This run uses the ASAP7 PDK with modified .lib files. The gates' delay, capacitance and power values were changed, so the results differ from those of the original ASAP7. The other PDK files (.lef, .gds, wire RC) are unchanged.

<file path="config.mk">
export PLATFORM = asap7
export DESIGN_NAME = lsu_access_sequencer_flat
export DESIGN_NICKNAME = d
export VERILOG_FILES = /design/src/rtl/lsu_access_sequencer_if.sv /design/src/rtl/lsu_access_sequencer.sv /design/src/flat_wrapper.sv
export SDC_FILE = /design/constraint.sdc
export NUM_CORES = 1
export LEC_CHECK = 0
export BUFFER_PORTS_ARGS = -buffer_cell BUFx2_ASAP7_75t_R
export CAP_MARGIN = 10
export CORE_MARGIN = 2
export CORE_UTILIZATION = 40
export CORNER = WC
export CTS_CLUSTER_SIZE = 25
export DETAILED_ROUTE_END_ITERATION = 6
export PLACE_DENSITY = 0.73
export SLEW_MARGIN = 25
export SYNTH_ARGS = -nofsm -noshare
export SYNTH_HDL_FRONTEND = slang
export SYNTH_SLANG_ARGS = --single-unit
export WC_NLDM_LIB_FILES = /design/modified/asap7sc7p5t_AO_RVT_SS_nldm_211120.lib /design/modified/asap7sc7p5t_INVBUF_RVT_SS_nldm_220122.lib /design/modified/asap7sc7p5t_OA_RVT_SS_nldm_211120.lib /design/modified/asap7sc7p5t_SIMPLE_RVT_SS_nldm_211120.lib /design/modified/asap7sc7p5t_SEQ_RVT_SS_nldm_220123.lib
</file>
<file path="constraint.sdc">
# times in ps, capacitances in fF
create_clock -name clk -period 520 [get_ports clk]
set_input_delay 104 -clock clk [delete_from_list [all_inputs] [get_ports clk]]
set_output_delay 104 -clock clk [all_outputs]
set_load 1 [all_outputs]
</file>
<file path="src/rtl/lsu_access_sequencer_if.sv">
// rtl/lsu_access_sequencer_if.sv - request/response bus between pipeline stage and lsu_access_sequencer
interface lsu_access_sequencer_if #(
   parameter int DATA_WIDTH = 32,
   parameter int ADDR_WIDTH = 12
);
   logic                  req_valid_i;
   logic                  req_ready_o;
   logic                  req_we_i;
   logic [ADDR_WIDTH-1:0] req_addr_i;
   logic [DATA_WIDTH-1:0] req_wdata_i;
   logic [2:0]            req_funct3_i;
   logic                  resp_valid_o;
   logic [DATA_WIDTH-1:0] resp_rdata_o;
   logic                  resp_err_o;

   // pipeline side: issues requests, receives responses
   modport master (
      output req_valid_i, req_we_i, req_addr_i, req_wdata_i, req_funct3_i,
      input  req_ready_o, resp_valid_o, resp_rdata_o, resp_err_o
   );

   // sequencer side
   modport slave (
      input  req_valid_i, req_we_i, req_addr_i, req_wdata_i, req_funct3_i,
      output req_ready_o, resp_valid_o, resp_rdata_o, resp_err_o
   );
endinterface

</file>
<file path="src/rtl/lsu_access_sequencer.sv">
// rtl/lsu_access_sequencer.sv - load/store front-end for lsu; optional byte-beat splitting via MISALIGN_SPLIT_EN
module lsu_access_sequencer #(
   parameter int DATA_WIDTH = 32,
   parameter int ADDR_WIDTH = 12
) (
   input  logic                  clk,
   input  logic                  reset_n,
   lsu_access_sequencer_if.slave bus,
   output logic [ADDR_WIDTH-1:0] lsu_addr_o,
   output logic [DATA_WIDTH-1:0] lsu_wdata_o,
   output logic                  lsu_we_o,
   output logic [2:0]            lsu_dtype_o,
   input  logic [DATA_WIDTH-1:0] lsu_rdata_i
);

   localparam logic [1:0] S_IDLE    = 2'd0;
   localparam logic [1:0] S_ISSUE   = 2'd1;
   localparam logic [1:0] S_CAPTURE = 2'd2;
   localparam logic [1:0] S_RESP    = 2'd3;

   localparam logic [2:0] DT_BYTE   = 3'b000;
   localparam logic [2:0] DT_HALF   = 3'b001;
   localparam logic [2:0] DT_WORD   = 3'b010;
   localparam logic [2:0] DT_BYTE_U = 3'b011;
   localparam logic [2:0] DT_HALF_U = 3'b100;
   localparam logic [2:0] DT_NONE   = 3'b111;

   logic [1:0]            r_state;
   logic                  r_we;
   logic                  r_err;
   logic [ADDR_WIDTH-1:0] r_addr;
   logic [DATA_WIDTH-1:0] r_wdata;
   logic [DATA_WIDTH-1:0] r_rdata;
   logic [2:0]            r_dtype;

   logic [2:0]            w_dtype;
   logic                  w_legal;
   logic                  w_misal;
   logic                  w_reject;

`ifdef MISALIGN_SPLIT_EN
   logic                  r_split;
   logic [1:0]            r_beat;
   logic [1:0]            r_last_beat;
   logic                  r_half;
   logic                  r_signed;
   logic [DATA_WIDTH-1:0] r_bytes;
   logic                  w_last;
   logic [DATA_WIDTH-1:0] w_asm;
   logic [DATA_WIDTH-1:0] w_ext;

   // current beat's byte merged into the assembled word, then extended to the requested width
   always_comb begin
      w_last = !r_split || (r_beat == r_last_beat);
      w_asm  = r_bytes;
      w_asm[{r_beat, 3'b000} +: 8] = lsu_rdata_i[7:0];
      w_ext  = r_half ? {{16{r_signed & w_asm[15]}}, w_asm[15:0]} : w_asm;
   end
`endif

   // funct3 -> lsu dtype translation, legality and alignment of the offered request
   always_comb begin
      w_dtype = DT_NONE;
      w_legal = 1'b0;
      case (bus.req_funct3_i)
         3'b000:  begin w_dtype = DT_BYTE;   w_legal = 1'b1;           end
         3'b001:  begin w_dtype = DT_HALF;   w_legal = 1'b1;           end
         3'b010:  begin w_dtype = DT_WORD;   w_legal = 1'b1;           end
         3'b100:  begin w_dtype = DT_BYTE_U; w_legal = !bus.req_we_i;  end
         3'b101:  begin w_dtype = DT_HALF_U; w_legal = !bus.req_we_i;  end
         default: begin w_dtype = DT_NONE;   w_legal = 1'b0;           end
      endcase
      w_misal = ((bus.req_funct3_i[1:0] == 2'b01) && bus.req_addr_i[0]) ||
                ((bus.req_funct3_i[1:0] == 2'b10) && (bus.req_addr_i[1:0] != 2'b00));
`ifdef MISALIGN_SPLIT_EN
      w_reject = !w_legal;
`else
      w_reject = !w_legal || w_misal;
`endif
   end

   // request capture and IDLE -> ISSUE -> CAPTURE -> RESP sequencing
   always_ff @(posedge clk) begin
      if (!reset_n) begin
         r_state <= S_IDLE;
         r_we    <= 1'b0;
         r_err   <= 1'b0;
         r_rdata <= '0;
      end else begin
         case (r_state)
            S_IDLE: begin
               if (bus.req_valid_i) begin
                  r_we    <= bus.req_we_i;
                  r_addr  <= bus.req_addr_i;
                  r_wdata <= bus.req_wdata_i;
                  r_dtype <= w_dtype;
                  r_err   <= w_reject;
`ifdef MISALIGN_SPLIT_EN
                  r_split     <= w_misal;
                  r_beat      <= 2'd0;
                  r_last_beat <= (bus.req_funct3_i[1:0] == 2'b10) ? 2'd3 : 2'd1;
                  r_half      <= (bus.req_funct3_i[1:0] == 2'b01);
                  r_signed    <= !bus.req_funct3_i[2];
                  r_bytes     <= '0;
`endif
                  if (w_reject) begin
                     r_rdata <= '0;
                     r_state <= S_RESP;
                  end else begin
                     r_state <= S_ISSUE;
                  end
               end
            end
            S_ISSUE: begin
               if (r_we) begin
`ifdef MISALIGN_SPLIT_EN
                  if (w_last) begin
                     r_rdata <= '0;
                     r_state <= S_RESP;
                  end else begin
                     r_beat <= r_beat + 2'd1;
                  end
`else
                  r_rdata <= '0;
                  r_state <= S_RESP;
`endif
               end else begin
                  r_state <= S_CAPTURE;
               end
            end
            S_CAPTURE: begin
`ifdef MISALIGN_SPLIT_EN
               if (r_split) begin
                  r_bytes <= w_asm;
                  if (w_last) r_rdata <= w_ext;
               end else begin
                  r_rdata <= lsu_rdata_i;
               end
               if (w_last) begin
                  r_state <= S_RESP;
               end else begin
                  r_beat  <= r_beat + 2'd1;
                  r_state <= S_ISSUE;
               end
`else
               r_rdata <= lsu_rdata_i;
               r_state <= S_RESP;
`endif
            end
            default: r_state <= S_IDLE;
         endcase
      end
   end

   // lsu drive: idle code 111 outside an access; gated by reset_n so a reset kills a write at once
   always_comb begin
      lsu_addr_o  = '0;
      lsu_wdata_o = '0;
      lsu_we_o    = 1'b0;
      lsu_dtype_o = DT_NONE;
      if (reset_n && ((r_state == S_ISSUE) || (r_state == S_CAPTURE))) begin
         lsu_addr_o  = r_addr;
         lsu_wdata_o = r_wdata;
         lsu_dtype_o = r_dtype;
         lsu_we_o    = r_we && (r_state == S_ISSUE);
`ifdef MISALIGN_SPLIT_EN
         lsu_addr_o = r_addr + ADDR_WIDTH'(r_beat);
         if (r_split) begin
            lsu_dtype_o = r_we ? DT_BYTE : DT_BYTE_U;
            lsu_wdata_o = DATA_WIDTH'(r_wdata[{r_beat, 3'b000} +: 8]);
         end
`endif
      end
   end

   assign bus.req_ready_o  = (r_state == S_IDLE);
   assign bus.resp_valid_o = reset_n && (r_state == S_RESP);
   assign bus.resp_err_o   = reset_n && (r_state == S_RESP) && r_err;
   assign bus.resp_rdata_o = r_rdata;

endmodule

</file>
<file path="src/flat_wrapper.sv">
// flat-port wrapper written by rule: the top's interface ports become plain ports
module lsu_access_sequencer_flat 
#(
   parameter int DATA_WIDTH = 32,
   parameter int ADDR_WIDTH = 12
)
  (clk, reset_n, lsu_addr_o, lsu_wdata_o, lsu_we_o, lsu_dtype_o, lsu_rdata_i, bus_req_valid_i, bus_req_we_i, bus_req_addr_i, bus_req_wdata_i, bus_req_funct3_i, bus_req_ready_o, bus_resp_valid_o, bus_resp_rdata_o, bus_resp_err_o);
  lsu_access_sequencer_if #(.DATA_WIDTH(DATA_WIDTH), .ADDR_WIDTH(ADDR_WIDTH)) bus_i ();
  input  logic clk;
  input  logic reset_n;
  output logic [ADDR_WIDTH-1:0] lsu_addr_o;
  output logic [DATA_WIDTH-1:0] lsu_wdata_o;
  output logic lsu_we_o;
  output logic [2:0] lsu_dtype_o;
  input  logic [DATA_WIDTH-1:0] lsu_rdata_i;
  input wire logic [$bits(bus_i.req_valid_i)-1:0] bus_req_valid_i;
  input wire logic [$bits(bus_i.req_we_i)-1:0] bus_req_we_i;
  input wire logic [$bits(bus_i.req_addr_i)-1:0] bus_req_addr_i;
  input wire logic [$bits(bus_i.req_wdata_i)-1:0] bus_req_wdata_i;
  input wire logic [$bits(bus_i.req_funct3_i)-1:0] bus_req_funct3_i;
  output wire logic [$bits(bus_i.req_ready_o)-1:0] bus_req_ready_o;
  output wire logic [$bits(bus_i.resp_valid_o)-1:0] bus_resp_valid_o;
  output wire logic [$bits(bus_i.resp_rdata_o)-1:0] bus_resp_rdata_o;
  output wire logic [$bits(bus_i.resp_err_o)-1:0] bus_resp_err_o;
  assign bus_i.req_valid_i = bus_req_valid_i;
  assign bus_i.req_we_i = bus_req_we_i;
  assign bus_i.req_addr_i = bus_req_addr_i;
  assign bus_i.req_wdata_i = bus_req_wdata_i;
  assign bus_i.req_funct3_i = bus_req_funct3_i;
  assign bus_req_ready_o = bus_i.req_ready_o;
  assign bus_resp_valid_o = bus_i.resp_valid_o;
  assign bus_resp_rdata_o = bus_i.resp_rdata_o;
  assign bus_resp_err_o = bus_i.resp_err_o;
  lsu_access_sequencer #(.DATA_WIDTH(DATA_WIDTH), .ADDR_WIDTH(ADDR_WIDTH)) u_core (.clk(clk), .reset_n(reset_n), .bus(bus_i), .lsu_addr_o(lsu_addr_o), .lsu_wdata_o(lsu_wdata_o), .lsu_we_o(lsu_we_o), .lsu_dtype_o(lsu_dtype_o), .lsu_rdata_i(lsu_rdata_i));
endmodule
</file>
<file path="asap7_excerpts/config.mk">
# Excerpt of asap7/config.mk
# A value set with ?= is a default, which the design's own settings replace.
export DONT_USE_CELLS          = *x1p*_ASAP7* *xp*_ASAP7*
export DONT_USE_CELLS          += SDF* ICG*
export PLACE_DENSITY ?= 0.60
export MIN_ROUTING_LAYER       ?= M2
export MIN_CLK_ROUTING_LAYER   ?= M4
export MAX_ROUTING_LAYER       ?= M7
</file>
<file path="asap7_excerpts/tech.lef">
# Excerpt of asap7/lef/asap7_tech_1x_201209.lef
LAYER M2
  TYPE ROUTING ;
  DIRECTION HORIZONTAL ;
  WIDTH 0.018 ;
  PITCH 0.045 0.036 ;
END M2
LAYER M3
  TYPE ROUTING ;
  DIRECTION VERTICAL ;
  PITCH 0.036 ;
  WIDTH 0.018 ;
END M3
LAYER M4
  TYPE ROUTING ;
  DIRECTION HORIZONTAL ;
  PITCH 0.048 ;
  WIDTH 0.024 ;
END M4
LAYER M5
  TYPE ROUTING ;
  DIRECTION VERTICAL ;
  PITCH 0.048 ;
  WIDTH 0.024 ;
END M5
LAYER M6
  TYPE ROUTING ;
  DIRECTION HORIZONTAL ;
  PITCH 0.064 ;
  WIDTH 0.032 ;
END M6
LAYER M7
  TYPE ROUTING ;
  DIRECTION VERTICAL ;
  PITCH 0.064 ;
  WIDTH 0.032 ;
  TYPE ROUTING ;
  DIRECTION VERTICAL ;
END M7
# Excerpt of asap7/lef/asap7sc7p5t_28_R_1x_220121a.lef
SITE asap7sc7p5t
  CLASS CORE ;
  SIZE 0.054 BY 0.270 ;
END asap7sc7p5t
</file>
<file path="asap7_excerpts/setRC.tcl">
# Excerpt of asap7/setRC.tcl
# kohm/um and fF/um, for estimates until the routed wires are extracted.
set_layer_rc -layer M2 -resistance 4.62311E-02 -capacitance 1.84542E-01
set_layer_rc -layer M3 -resistance 3.63251E-02 -capacitance 1.53955E-01
set_layer_rc -layer M4 -resistance 2.03083E-02 -capacitance 1.89434E-01
set_layer_rc -layer M5 -resistance 1.93005E-02 -capacitance 1.71593E-01
set_layer_rc -layer M6 -resistance 1.18619E-02 -capacitance 1.76146E-01
set_layer_rc -layer M7 -resistance 1.25311E-02 -capacitance 1.47030E-01
set_wire_rc -signal -resistance 3.23151E-02 -capacitance 1.73323E-01
set_wire_rc -clock -resistance 5.13971E-02 -capacitance 1.44549E-01
</file>
<file path="asap7_excerpts/modified/cells.lib">
/* Modified .lib (not the original ASAP7 values) */
/* Excerpt of the modified library that the flow read. Cells: for some kinds of gate, the type with
   the most instances after synthesis (run 1). Some cells of the worst setup path after layout (run
   1) are included. Some of that path's arcs have their delay table, with only the index points near
   the path's slews and loads. Where several tables fit an arc's edges, the slowest sets its delay;
   tables that set no delay on this path are left out. The other tables are samples, cut to their
   first index points. Units and nominal conditions, the same in each file, are given once.
   Everything else is left out. */
/* /design/modified/asap7sc7p5t_AO_RVT_SS_nldm_211120.lib (modified) */
library (asap7sc7p5t_AO_RVT_SS_nldm_211120) {
  delay_model : table_lookup;
  capacitive_load_unit (1,ff);
  leakage_power_unit : "1pW";
  time_unit : "1ps";
  voltage_unit : "1V";
  input_threshold_pct_fall : 50;
  input_threshold_pct_rise : 50;
  nom_voltage : 0.63;
  output_threshold_pct_fall : 50;
  output_threshold_pct_rise : 50;
  slew_lower_threshold_pct_fall : 10;
  slew_lower_threshold_pct_rise : 10;
  slew_upper_threshold_pct_fall : 90;
  slew_upper_threshold_pct_rise : 90;
  lu_table_template (delay_template_7x7_x1) {
    variable_1 : input_net_transition;
    variable_2 : total_output_net_capacitance;
  }
  power_lut_template (power_template_7x7_x1) {
    variable_1 : input_transition_time;
    variable_2 : total_output_net_capacitance;
  }
  cell (AO21x1_ASAP7_75t_R) {
    area : 0.08748;
    leakage_power () {
      value : 989.253;
    }
    pin (Y) {
      direction : output;
      function : "(A1 * A2) + (B)";
      timing () {
        related_pin : "A1";
        timing_sense : positive_unate;
        timing_type : combinational;
        cell_rise (delay_template_7x7_x1) {
          index_1 ("5, 10");
          index_2 ("0.72, 1.44");
          values ( \
            "27.9647, 33.9153", \
            "29.3957, 35.3499" \
          );
        }
      }
      internal_power () {
        related_pin : "B";
        when : "(!A1 * !A2)";
        rise_power (power_template_7x7_x1) {
          index_1 ("5, 10");
          index_2 ("0.72, 1.44, 2.88");
          values ( \
            "0.0949525, 0.0980674, 0.100448", \
            "0.0922021, 0.0954375, 0.0980429" \
          );
        }
      }
    }
    pin (A1) {
      direction : input;
      capacitance : 0.499071;
    }
    pin (A2) {
      direction : input;
      capacitance : 0.512404;
    }
    pin (B) {
      direction : input;
      capacitance : 0.513267;
    }
  }
}
/* /design/modified/asap7sc7p5t_INVBUF_RVT_SS_nldm_220122.lib (modified) */
library (asap7sc7p5t_INVBUF_RVT_SS_nldm_211120) {
  lu_table_template (delay_template_7x7_x1) {
    variable_1 : input_net_transition;
    variable_2 : total_output_net_capacitance;
  }
  cell (BUFx2_ASAP7_75t_R) {
    area : 0.0729;
    leakage_power () {
      value : 1414.43;
    }
    pin (Y) {
      direction : output;
      function : "A";
    }
    pin (A) {
      direction : input;
      capacitance : 0.460915;
    }
  }
  cell (BUFx6f_ASAP7_75t_R) {
    area : 0.1458;
    pin (Y) {
      direction : output;
      function : "A";
      timing () {
        related_pin : "A";
        timing_sense : positive_unate;
        timing_type : combinational;
        cell_rise (delay_template_7x7_x1) {
          index_1 ("40, 80, 160, 320");
          index_2 ("5.76, 11.52");
          values ( \
            "58.6227, 69.5056", \
            "73.8829, 84.9204", \
            "95.4704, 106.842", \
            "124.553, 136.789" \
          );
        }
      }
    }
    pin (A) {
      direction : input;
      capacitance : 1.01851;
    }
  }
  cell (INVx1_ASAP7_75t_R) {
    area : 0.04374;
    leakage_power () {
      value : 410.152;
    }
    pin (Y) {
      direction : output;
      function : "!A";
    }
    pin (A) {
      direction : input;
      capacitance : 0.549828;
    }
  }
  cell (INVx4_ASAP7_75t_R) {
    area : 0.08748;
    pin (Y) {
      direction : output;
      function : "!A";
      timing () {
        related_pin : "A";
        timing_sense : negative_unate;
        timing_type : combinational;
        cell_fall (delay_template_7x7_x1) {
          index_1 ("40, 80");
          index_2 ("2.88, 5.76, 11.52");
          values ( \
            "22.1601, 29.6526, 40.8192", \
            "29.888, 40.3148, 56.0079" \
          );
        }
      }
    }
    pin (A) {
      direction : input;
      capacitance : 2.06239;
    }
  }
}
/* /design/modified/asap7sc7p5t_OA_RVT_SS_nldm_211120.lib (modified) */
library (asap7sc7p5t_OA_RVT_SS_nldm_211120) {
  lu_table_template (delay_template_7x7_x1) {
    variable_1 : input_net_transition;
    variable_2 : total_output_net_capacitance;
  }
  cell (OA211x2_ASAP7_75t_R) {
    area : 0.11664;
    leakage_power () {
      value : 1593.75;
    }
    pin (Y) {
      direction : output;
      function : "(A1 * B * C) + (A2 * B * C)";
      timing () {
        related_pin : "A1";
        timing_sense : positive_unate;
        timing_type : combinational;
        cell_rise (delay_template_7x7_x1) {
          index_1 ("5, 10");
          index_2 ("1.44, 2.88, 5.76");
          values ( \
            "65.831, 77.1836, 96.187", \
            "68.2452, 79.57, 98.5964" \
          );
        }
      }
    }
    pin (A1) {
      direction : input;
      capacitance : 0.429892;
    }
    pin (A2) {
      direction : input;
      capacitance : 0.457333;
    }
    pin (B) {
      direction : input;
      capacitance : 0.346695;
    }
    pin (C) {
      direction : input;
      capacitance : 0.356398;
    }
  }
}
/* /design/modified/asap7sc7p5t_SIMPLE_RVT_SS_nldm_211120.lib (modified) */
library (asap7sc7p5t_SIMPLE_RVT_SS_nldm_211120) {
  lu_table_template (delay_template_7x7_x1) {
    variable_1 : input_net_transition;
    variable_2 : total_output_net_capacitance;
  }
  power_lut_template (power_template_7x7_x1) {
    variable_1 : input_transition_time;
    variable_2 : total_output_net_capacitance;
  }
  cell (AND5x1_ASAP7_75t_R) {
    area : 0.11664;
    leakage_power () {
      value : 660.722;
    }
    pin (Y) {
      direction : output;
      function : "(A * B * C * D * E)";
      timing () {
        related_pin : "A";
        timing_sense : positive_unate;
        timing_type : combinational;
        cell_rise (delay_template_7x7_x1) {
          index_1 ("5, 10");
          index_2 ("5.76, 11.52");
          values ( \
            "125.558, 181.852", \
            "127.056, 183.374" \
          );
        }
      }
    }
    pin (A) {
      direction : input;
      capacitance : 0.466593;
    }
    pin (B) {
      direction : input;
      capacitance : 0.420093;
    }
    pin (C) {
      direction : input;
      capacitance : 0.418809;
    }
    pin (D) {
      direction : input;
      capacitance : 0.41853;
    }
    pin (E) {
      direction : input;
      capacitance : 0.455409;
    }
  }
  cell (MAJx2_ASAP7_75t_R) {
    area : 0.13122;
    leakage_power () {
      value : 1022.45;
    }
    pin (Y) {
      direction : output;
      function : "(A * B) + (A * C) + (B * C)";
      timing () {
        related_pin : "A";
        timing_sense : positive_unate;
        timing_type : combinational;
        cell_rise (delay_template_7x7_x1) {
          index_1 ("5, 10");
          index_2 ("1.44, 2.88");
          values ( \
            "59.6148, 70.6871", \
            "62.4826, 73.524" \
          );
        }
      }
    }
    pin (A) {
      direction : input;
      capacitance : 0.628144;
    }
    pin (B) {
      direction : input;
      capacitance : 1.18224;
    }
    pin (C) {
      direction : input;
      capacitance : 0.997362;
    }
  }
  cell (NAND2x1_ASAP7_75t_R) {
    area : 0.08748;
    leakage_power () {
      value : 438.557;
    }
    pin (Y) {
      direction : output;
      function : "(!A) + (!B)";
      timing () {
        related_pin : "B";
        timing_sense : negative_unate;
        timing_type : combinational;
        cell_rise (delay_template_7x7_x1) {
          index_1 ("20, 40");
          index_2 ("0.72, 1.44");
          values ( \
            "21.7595, 27.6764", \
            "28.6508, 36.4407" \
          );
        }
      }
    }
    pin (A) {
      direction : input;
      capacitance : 0.850907;
    }
    pin (B) {
      direction : input;
      capacitance : 0.850488;
    }
  }
  cell (NOR2x1_ASAP7_75t_R) {
    area : 0.08748;
    leakage_power () {
      value : 500.436;
    }
    pin (Y) {
      direction : output;
      function : "(!A * !B)";
      timing () {
        related_pin : "A";
        timing_sense : negative_unate;
        timing_type : combinational;
        cell_rise (delay_template_7x7_x1) {
          index_1 ("5, 10");
          index_2 ("0.72, 1.44");
          values ( \
            "15.3392, 20.4543", \
            "17.1345, 22.2875" \
          );
        }
      }
      internal_power () {
        related_pin : "B";
        rise_power (power_template_7x7_x1) {
          index_1 ("5, 10");
          index_2 ("0.72, 1.44");
          values ( \
            "0.236363, 0.239803", \
            "0.230026, 0.234152" \
          );
        }
      }
    }
    pin (A) {
      direction : input;
      capacitance : 1.20346;
    }
    pin (B) {
      direction : input;
      capacitance : 1.22324;
    }
  }
  cell (OR3x1_ASAP7_75t_R) {
    area : 0.08748;
    leakage_power () {
      value : 528.766;
    }
    pin (Y) {
      direction : output;
      function : "(A) + (B) + (C)";
      timing () {
        related_pin : "A";
        timing_sense : positive_unate;
        timing_type : combinational;
        cell_rise (delay_template_7x7_x1) {
          index_1 ("5, 10, 20");
          index_2 ("0.72, 1.44, 2.88");
          values ( \
            "22.3309, 27.9881, 38.8286", \
            "24.3554, 30.0404, 40.9319", \
            "28.3926, 34.0475, 44.8152" \
          );
        }
      }
    }
    pin (A) {
      direction : input;
      capacitance : 0.560163;
    }
    pin (B) {
      direction : input;
      capacitance : 0.521121;
    }
    pin (C) {
      direction : input;
      capacitance : 0.521652;
    }
  }
  cell (XOR2x2_ASAP7_75t_R) {
    area : 0.16038;
    leakage_power () {
      value : 1382.44;
    }
    pin (Y) {
      direction : output;
      function : "(A * !B) + (!A * B)";
      timing () {
        related_pin : "B";
        timing_sense : positive_unate;
        timing_type : combinational;
        when : "!A";
        cell_fall (delay_template_7x7_x1) {
          index_1 ("40, 80");
          index_2 ("1.44, 2.88, 5.76");
          values ( \
            "64.44, 71.8083, 83.6848", \
            "75.8747, 83.3771, 95.3956" \
          );
        }
      }
    }
    pin (A) {
      direction : input;
      capacitance : 0.838782;
    }
    pin (B) {
      direction : input;
      capacitance : 0.892144;
    }
  }
}
/* /design/modified/asap7sc7p5t_SEQ_RVT_SS_nldm_220123.lib (modified) */
library (asap7sc7p5t_SEQ_RVT_SS_nldm_220123) {
  lu_table_template (delay_template_7x7) {
    variable_1 : input_net_transition;
    variable_2 : total_output_net_capacitance;
  }
  power_lut_template (passive_power_template_7x1) {
    variable_1 : input_transition_time;
  }
  cell (DFFHQNx1_ASAP7_75t_R) {
    area : 0.2916;
    leakage_power () {
      value : 1983.39;
    }
    pin (QN) {
      direction : output;
      function : "IQN";
      timing () {
        related_pin : "CLK";
        timing_sense : non_unate;
        timing_type : rising_edge;
        cell_fall (delay_template_7x7) {
          index_1 ("40, 80");
          index_2 ("0.72, 1.44, 2.88");
          values ( \
            "87.7031, 96.667, 110.798", \
            "99.1936, 108.148, 122.273" \
          );
        }
      }
    }
    pin (CLK) {
      direction : input;
      capacitance : 0.388575;
      internal_power () {
        when : "(!D * !QN)";
        fall_power (passive_power_template_7x1) {
          index_1 ("5, 10");
          values ( \
            "0.415198, 0.413263" \
          );
        }
      }
    }
    pin (D) {
      direction : input;
      capacitance : 0.456512;
    }
    ff (IQN,IQNN) {
      clocked_on : "CLK";
      next_state : "!D";
    }
  }
}
</file>
The following results are with the modified .lib, not the original.
The excerpt's cells in the synthesized netlist (run 1)
{"lib_cell": "NOR2x1", "count": 89, "total_area_um2": 7.786}
{"lib_cell": "DFFHQNx1", "count": 83, "total_area_um2": 24.203}
{"lib_cell": "AO21x1", "count": 48, "total_area_um2": 4.199}
{"lib_cell": "INVx1", "count": 43, "total_area_um2": 1.881}
{"lib_cell": "OR3x1", "count": 35, "total_area_um2": 3.062}
{"lib_cell": "OA211x2", "count": 34, "total_area_um2": 3.966}
{"lib_cell": "AND5x1", "count": 32, "total_area_um2": 3.732}
{"lib_cell": "BUFx2", "count": 24, "total_area_um2": 1.750}
{"lib_cell": "BUFx6f", "count": 4, "total_area_um2": 0.583}
{"lib_cell": "NAND2x1", "count": 4, "total_area_um2": 0.350}
{"lib_cell": "XOR2x2", "count": 1, "total_area_um2": 0.160}
{"lib_cell": "MAJx2", "count": 1, "total_area_um2": 0.131}
{"lib_cell": "other types (18)", "count": 65, "total_area_um2": 6.503}
{"lib_cell": "total", "count": 463, "total_area_um2": 58.305}

Slew, load and delay along the final worst setup path (run 1)
Extracted parasitics: loads include the wires, and delays are computed at the effective capacitance, not at the whole load.
{"block": "layout_path_start", "path_type": "flip-flop to output port", "launch_clock_arrival_ps": 162.7}
{"lib_cell": "DFFHQNx1", "arc": "CLK->QN", "edge_in_out": "rise->fall", "wire_delay_in_ps": 0.0, "input_transition_ps": 65.2, "load_fF": 1.79, "arc_delay_ps": 107.3, "t_out_ps": 270.0}
{"lib_cell": "XOR2x2", "arc": "B->Y", "edge_in_out": "fall->fall", "wire_delay_in_ps": 0.2, "input_transition_ps": 47.9, "load_fF": 1.96, "arc_delay_ps": 69.3, "t_out_ps": 339.5}
{"lib_cell": "NAND2x2", "arc": "B->Y", "edge_in_out": "fall->rise", "wire_delay_in_ps": 0.2, "input_transition_ps": 28.9, "load_fF": 7.01, "arc_delay_ps": 48.2, "t_out_ps": 387.8}
{"lib_cell": "BUFx6f", "arc": "A->Y", "edge_in_out": "rise->rise", "wire_delay_in_ps": 1.5, "input_transition_ps": 80.7, "load_fF": 7.84, "arc_delay_ps": 77.8, "t_out_ps": 467.2}
{"lib_cell": "INVx4", "arc": "A->Y", "edge_in_out": "rise->fall", "wire_delay_in_ps": 0.8, "input_transition_ps": 43.6, "load_fF": 2.11, "arc_delay_ps": 20.7, "t_out_ps": 488.6}
{"lib_cell": "NAND2x1", "arc": "B->Y", "edge_in_out": "fall->rise", "wire_delay_in_ps": 0.3, "input_transition_ps": 20.5, "load_fF": 0.78, "arc_delay_ps": 22.4, "t_out_ps": 511.3}
{"lib_cell": "BUFx3", "arc": "A->Y", "edge_in_out": "rise->rise", "wire_delay_in_ps": 0.1, "input_transition_ps": 40.2, "load_fF": 1.90, "arc_delay_ps": 56.4, "t_out_ps": 567.8}
{"block": "layout_path_end", "arrival_time_ps": 568.2, "t_required_ps": 416.0, "slack_ps": -152.2}

The following results are with the modified .lib, not the original.
==> metrics.txt, run 1 <==
Fillers 719; GRT Overall Usage ~7.6%; Final Hold Fails 0; routability-driven placement congestion ratio 0.553; Crit path max-delay family buffers and inverters; Pwr Total 439 uW; Synth-to-Final Area Change 35.1%; number of global-route vias before repair 4688; Root Buffer BUFx4; total number of yosys warnings 1; # setup viols final 82; Static Leak 709 nW; Reg clk slew, reported paths 65 ps; failing checks setup timing; Clock Latency Late Sink 163 ps; Clock Path Buffers 2; buffers and inverters on the worst path 3; period utilization 129%; Via Count 5021; Iter 0 DRT Violations 191; Synth area leader DFFHQNx1; pin count of the biggest net entering global routing 57; number of distinct library cells after synthesis 30; die extent in y about 16 um; PwrDens about 5600 nW/um2; Die Footprint between 200 and 300 um2; I/O pin count 166; ant diodes 0; CP Capture Type primary output; power share of the clock group 19.9%; FMAX 1490 MHz; clk_skew 11.2 ps; CP required approximately 420 ps; cell row count 44; global route overflow 0; DRT Pass-1 Iters 4; post-synthesis sequential area ratio 41.5%; Worst Tran Pin Value around 140 ps; max-slew violation count 0; Port Buffer Count 165; Crit Path Max Fanout 5; Synth top area share roughly two fifths; Routed WL 1640 um; RSZ-0062 raised after global routing true; WHS 20.5 ps; count leader, synth NOR2x1; Die Wd 16.1 um; crit-path cells XOR2x2 > NAND2x2 > BUFx6f > INVx4 > NAND2x1 > BUFx3; Num CTS Buffers 9; HPWL after DPL between 1000 and 1500 um; sequential share of power a little under 50%; Crit-path slowest cell DFFHQNx1; Slew headroom 57.4%; Avg WL per Cell 2.15 um; Final Net Count between 700 and 800; switch share 32.3%; # clock sinks 83; top post-synthesis cells by area DFFHQNx1, NOR2x1, AO21x1; crit path DAT 568 ps; vias per cell 6.57; MaxCap Viol Count 0; Hold Crit Class primary input to flip-flop; fin worst setup slack -152 ps; slowest stage delay, CP 107 ps; #FFs+latches synth 83; prevailing post-synth register cell DFFHQNx1; CP Launch Type flip-flop; wire length of the first global-routing pass 2530 um; post-synthesis net count 546; Synth Instances 463; commonest cells in the netlist NOR2x1, DFFHQNx1, AO21x1; DRC 0; layout cell share with drive strength beyond 1 49.1%; Core Box Area 142 um2; CTS tree built; synthesized area 58.3 um2; status complete, but fails checks; fraction of registers with async set/reset 0%; Setup CP Type flip-flop to primary output; minimum clock period a little under 700 ps; combinational share of power a little under a third; starting density of the core 40.9%; NetSw about 140 uW; Max VDD drop 0.00143 V; Internal 297 uW; syn_area_per_cell 0.126 um2; Detail Route Antenna Nets 0; H-tree levels 3
placed cells by master, fill, tap and decap left out, drive strengths merged, types with 4 or more instances in the layout:
cell,n
OR3,35
NAND2,5
BUF,247
AND3,4
AO21,48
INV,51
DFFHQN,83
AND5,32
AND2,34
OA211,34
NOR2,89
routing by layer:
metal  routed length [um]  GRT usage [%]
M2                    624           16.4
M3                    685           13.1
M4                    254           4.96
M5                     79           2.96
M6                      0              0
M7                      0              0
layout make-up:
type                       count  area [um2]  area share, %
timing repair buffer         237        19.6           24.8
sequential                    83        24.2           30.7
multi-input combinational    295        28.5           36.2
tap                           88        2.57           3.26
clock inverter                 6       0.627          0.796
inverter                      45        2.08           2.65
clock buffer                  10        1.18           1.50
sequential cells by signal, indices dropped and copies added, names as in the netlist:
register	count
u_core.r_addr	12
u_core.r_err	1
u_core.r_state	2
u_core.bus.resp_rdata_o	32
u_core.r_wdata	32
u_core.r_dtype	3
u_core.r_we	1
power groups by stage:
stage | Clock (mW) | Sequential, mW | Combinational [mW]
final | 0.0875 | 0.212 | 0.140
after global routing | 0.0949 | 0.214 | 0.148
after CTS | 0.0899 | 0.212 | 0.141
after detailed placement | 0 | 0.217 | 0.128
after floorplan | 0 | 0.216 | 0.0955
after global placement | 0 | 0.217 | 0.126
final timing paths:
path / from / end / slack (ps) / cells after the start
max: u_core.r_state[1] / lsu_dtype_o[1] / -152 / 6
min: bus_req_valid_i / u_core.r_err / 20 / 3
max reg2reg: u_core.r_state[1] / u_core.bus.resp_rdata_o[29] / -17 / 6
min reg2reg: u_core.r_dtype[1] / u_core.r_dtype[1] / 97 / 1
through the flow:
stage	std cells	cell area [um2]	setup slack [ps]	util, %	setup TNS, ps
after floorplan	463	58.3	19.2	-	0
after global placement	698	71.9	11.3	50.5	0
after detailed placement	698	71.9	6.44	50.5	0
after CTS	763	78.7	-156	55.2	-8046
after global routing	764	78.7	-183	55.3	-9070
final	764	78.7	-152	55.3	-7230
kinds of logic (layout without fill, tap and decap cells):
group           count (synthesis)  in the layout  share of synthesized area, %
compound gates                 87             87                          15.2
xor+xnor                        1              1                         0.275
fa+ha+maj                       1              1                         0.225
buf+inv                        85            298                          9.65
flops                          83             83                          41.5
simple gates                  206            206                          33.1
tightest hold or removal path: cells and delay by family:
| kind | cells | cell delay [ps] |
|---|---|---|
| compound gates | 1 | 25 |
| buf+inv | 2 | 87 |
what timing repair did:
| item | CTS | global route |
|---|---|---|
| hold buffers | 44 | 0 |
| pin swaps | 10 | 1 |
| endpoints found under the setup margin | 53 | 120 |
| resized for setup | 60 | 3 |
| gates cloned | 3 | 1 |
| setup buffers | 3 | 1 |
| hold endpoints to repair | 44 | 0 |
(Power assumes the default switching activity.)
==> run 2: changes to the inputs <==
BUFFER_PORTS_ARGS = unset   (was -buffer_cell BUFx2_ASAP7_75t_R)
DONT_BUFFER_PORTS = 1   (was unset)
PLACE_DENSITY = 0.63   (was 0.73)
The following results are with the modified .lib, not the original.
==> run 2 against run 1 <==
  * The run still ends with setup timing unresolved
  * Maximum frequency is 11% higher
  * Utilization is 4.1 points lower
  * Clock skew is 1.2 ps lower
  * Worst hold slack better by 0.29 ps
  * Largest cell class unchanged
  * Largest power group unchanged
==> metrics.txt, run 2 (same netlist as run 1, synthesis figures left out) <==
status complete, but fails checks; failing checks setup timing; minimum clock period 604 ps; Hold Crit Class primary input to flip-flop; placed instance count around 530; HPWL after DPL 1060 um; DRT Pass-1 Iters 4; Post-DP Area a little under 60 um2; Core Box Area about 140 um2; number of global-route vias before repair 4278; cell row count 44; Num CTS Buffers 9; CP Launch Type flip-flop; CP required 416 ps; pre-CTS setup slack -2.50 ps; Synth-to-Final Area Change 24.9%; period utilization 116%; layout cell share with drive strength beyond 1 42.5%; design area 72.8 um2; ant diodes 0; Clock Latency Late Sink 157 ps; # setup viols final 83; switch share 30.7%; vias per cell roughly 7; Die Footprint 258 um2; Reg clk slew, reported paths 60 ps; NetSw around 130 uW; Static Leak 584 nW; GRT Overall Usage 7.15%; Setup CP Type flip-flop to primary output; RSZ-0062 raised after global routing true; Final Hold Fails 0; Avg WL per Cell 2.41 um; die extent in y 16.1 um; Finished Layout Cells 685; commonest non-fill, non-tap cells in the layout BUFx2, NOR2x1, DFFHQNx1; routability-driven placement congestion ratio about 0.56; CTS tree built; PwrDens between 5000 and 6000 nW/um2; Crit Path Max Fanout 20; fin worst setup slack -84.4 ps; sequential share of power ~49%; max-slew violation count 0; clk_skew 10.1 ps; final core occ a little over 50%; wire length on M4 roughly 230 um; Final Net Count 675; I/O pin count 166; Via Count around 4700; crit path DAT 500 ps; power share of the clock group 22.3%; # clock sinks 83; Root Buffer BUFx4; DRC 0; H-tree levels 3; pin count of the biggest net entering global routing 70; global route overflow 0; WHS approximately 21 ps; Iter 0 DRT Violations 139; CP Capture Type primary output; starting density of the core 40.9%; Worst Tran Pin Value roughly 130 ps; wl on M2 639 um; MaxCap Viol Count 0; Max VDD drop 0.00159 V; Pwr Total 432 uW; Internal 298 uW; Port Buffer Count 0; Routed WL around 1700 um; Die Wd 16.1 um; M3 wire length 679 um; Detail Route Antenna Nets 0; Clock Path Buffers 2; combinational share of power 28.6%; FMAX 1650 MHz; setup TNS -4724 ps; most common cell after layout, fill and taps aside BUFx2; wire length of the first global-routing pass 2350 um; Slew headroom about three fifths
run 2: power by group through the flow:
stage	Sequential [mW]	Clock (mW)	Combinational [mW]
5_1_grt	0.214	0.103	0.130
4_1_cts	0.211	0.0988	0.119
6_report	0.212	0.0964	0.123
3_3_place_gp	0.218	0	0.101
3_5_place_dp	0.218	0	0.102
2_1_floorplan	0.216	0	0.0955
run 2: final cells by class:
cell class | count | area, um2
inverters | 45 | 2.08
clock inverters | 3 | 0.219
repair buffers | 157 | 13.3
clock buffers | 13 | 1.88
fillers | 657 | 69.6
well taps | 88 | 2.57
multi-input cells | 296 | 28.6
flip-flops and latches | 83 | 24.2
run 2: worst max-delay path, cell delays in order (launching register included):
cell and delay, ps:
DFFHQNx1 104, XOR2x2 70, NAND2x2 41, BUFx12f 79
NOR2x1 40
run 2: per-layer routing:
layer	GRT usage, %	up-vias	part of all wire (%)
M2	14.7	2404	39
M6	0	0	0
M3	12.5	408	41
M1	-	1836	-
M5	3.54	4	6.4
M4	4.66	90	14
M7	0	-	0
run 2: timing repair:
item,in CTS,in global routing
hold endpoints to repair,80,31
gates resized for setup,28,6
pin swaps,43,2
setup buffers,5,2
setup endpoints to repair,76,131
hold buffers,111,18
gates cloned,2,4
run 2: worst paths after layout:
kind	from	end	slack, ps	cells after the start
setup / recovery	u_core.r_state[1]	lsu_wdata_o[25]	-84	4
hold / removal	bus_req_valid_i	u_core.r_err	21	3
setup reg to reg	u_core.r_state[0]	u_core.bus.resp_rdata_o[8]	-39	8
hold reg to reg	u_core.r_dtype[1]	u_core.r_dtype[1]	90	1
==> run 3: changes to the inputs <==
CORE_MARGIN = unset   (was 2)
The following results are with the modified .lib, not the original.
==> run 3 against run 2 <==
  * The run still ends with setup timing unresolved
  * Clock power is 18% lower
  * Flip-flop and latch count stayed put
  * Critical path depth is the same
  * Design area is 12% higher
  * Combinational power increased by 22%
  * Die area is 23% lower
  * Critical path type unchanged
==> metrics.txt, run 3 (same netlist as run 1, synthesis figures left out) <==
Setup CP Type flip-flop to primary output; slowest stage delay, CP 104 ps; Detail Route Antenna Nets 0; Num CTS Buffers 9; clk_skew 7.36 ps; Die Footprint 198 um2; CTS tree built; I/O pin count 166; status complete, but fails checks; cell row count 44; Clock Path Buffers 2; most common cell after layout, fill and taps aside BUFx2; Crit-path slowest cell DFFHQNx1; ant diodes 0; H-tree levels 3; die extent in y 14.1 um; Port Buffer Count 0; CP Launch Type flip-flop; Avg WL per Cell roughly 2.4 um; HPWL after DPL 919 um; Finished Layout Cells 705; Crit Reg-Reg Startpoint u_core.r_state[0]; Post-DP Area around 60 um2; number of global-route vias before repair 4420; CP required 416 ps; minimum clock period 617 ps; R2R depth 9; period utilization 119%; starting density of the core 40.8%; Crit Path Max Fanout 9; Hold Startpoint reset_n; CP Capture Type primary output; wire length of the first global-routing pass 2200 um; failing checks setup timing; commonest non-fill, non-tap cells in the layout BUFx2, DFFHQNx1, NOR2x1; layout cell share with drive strength beyond 1 52.0%; pre-CTS setup slack 15.6 ps; Die Wd 14.1 um; Core Box Area 143 um2; Worst R2R Setup Slack -82 ps; Hold Crit Class primary input to flip-flop; r2r endpoint u_core.bus.resp_rdata_o[11]; Slew headroom between 30% and 40%; # setup viols final ~130; design area roughly 80 um2; fin worst setup slack -97.4 ps; Clock Latency Late Sink 156 ps; Worst Tran Pin Value 198 ps; placed instance count 533; Iter 0 DRT Violations about 120; buffers and inverters on the worst path 1; pin count of the biggest net entering global routing 72; WHS Path Cells 2; RSZ-0062 raised after global routing true; max-slew violation count 0; DRC 0; Routed WL 1660 um; setup TNS -8700 ps; Crit path max-delay family flip-flops; Root Buffer BUFx4; Pwr Total 448 uW; hold endpoint u_core.bus.resp_rdata_o[24]; vias per cell roughly 7; crit path DAT ~510 ps; global route overflow 0; Max VDD drop 0.00164 V; PwrDens 5500 nW/um2; Reg clk slew, reported paths 59 ps; crit-path cells XOR2x2 > NAND2x2 > BUFx12f > NOR2x1; FMAX 1620 MHz; # clock sinks 83; Final Hold Fails 0; DRT Pass-1 Iters 4; Via Count 4868; Final Net Count 695; Static Leak 713 nW; GRT Overall Usage roughly 9%; MaxCap Viol Count 0; Synth-to-Final Area Change 39.7%; routability-driven placement congestion ratio 0.567
==> run 3: area by class of cell <==
cell class,instances,area (um2)
fill,655,61.6
timing repair buffer,176,17.8
multi-input combinational,297,33.2
clock buffer,12,1.33
clock inverter,4,0.262
inverter,45,2.11
tap,88,2.57
sequential,83,24.2
==> run 3: routing by layer <==
layer | share of wire (%) | routed length [um] | global-route usage [%]
M2 | 35 | 587 | 19.0
M3 | 46 | 767 | 16.0
M4 | 13 | 219 | 4.65
M5 | 5.0 | 83 | 3.91
M6 | 0 | 0 | 0
M7 | 0 | 0 | 0
==> run 3: worst max-delay path by stage <==
stage | startpoint | endpoint | slack [ps] | cells past startpoint
after floorplan | u_core.r_state[1] | lsu_addr_o[10] | 19 | 4
after global placement | u_core.r_state[1] | u_core.bus.resp_rdata_o[26] | 19 | 6
after detailed placement | u_core.r_state[1] | u_core.bus.resp_rdata_o[6] | 16 | 6
after CTS | u_core.r_state[0] | lsu_wdata_o[24] | -111 | 4
after global routing | u_core.r_state[1] | lsu_wdata_o[25] | -129 | 4
final | u_core.r_state[0] | lsu_wdata_o[25] | -97 | 4
==> run 3: timing repair <==
item	CTS	global route
pin swaps	3	38
gates cloned	4	12
setup buffers	4	11
hold buffers	112	15
gates resized for setup	32	82
setup endpoints to repair	50	112
endpoints found under the hold margin	80	19
==> run 3: per-stage QoR <==
step | util [%] | hold slack [ps]
floorplan | - | 86.5
detailed placement | 42.2 | 92.9
CTS | 50.6 | -17.8
finish | 57.0 | 13.7
global placement | 42.2 | 89.8
global route | 57.0 | -3.68
==> run 3: power breakdown <==
part / internal, mW / switching (mW) / total, mW
Clock: 0.0326 / 0.0468 / 0.0794
Combinational: 0.0836 / 0.0655 / 0.150
Sequential: 0.184 / 0.0352 / 0.219
Total: 0.300 / 0.148 / 0.448
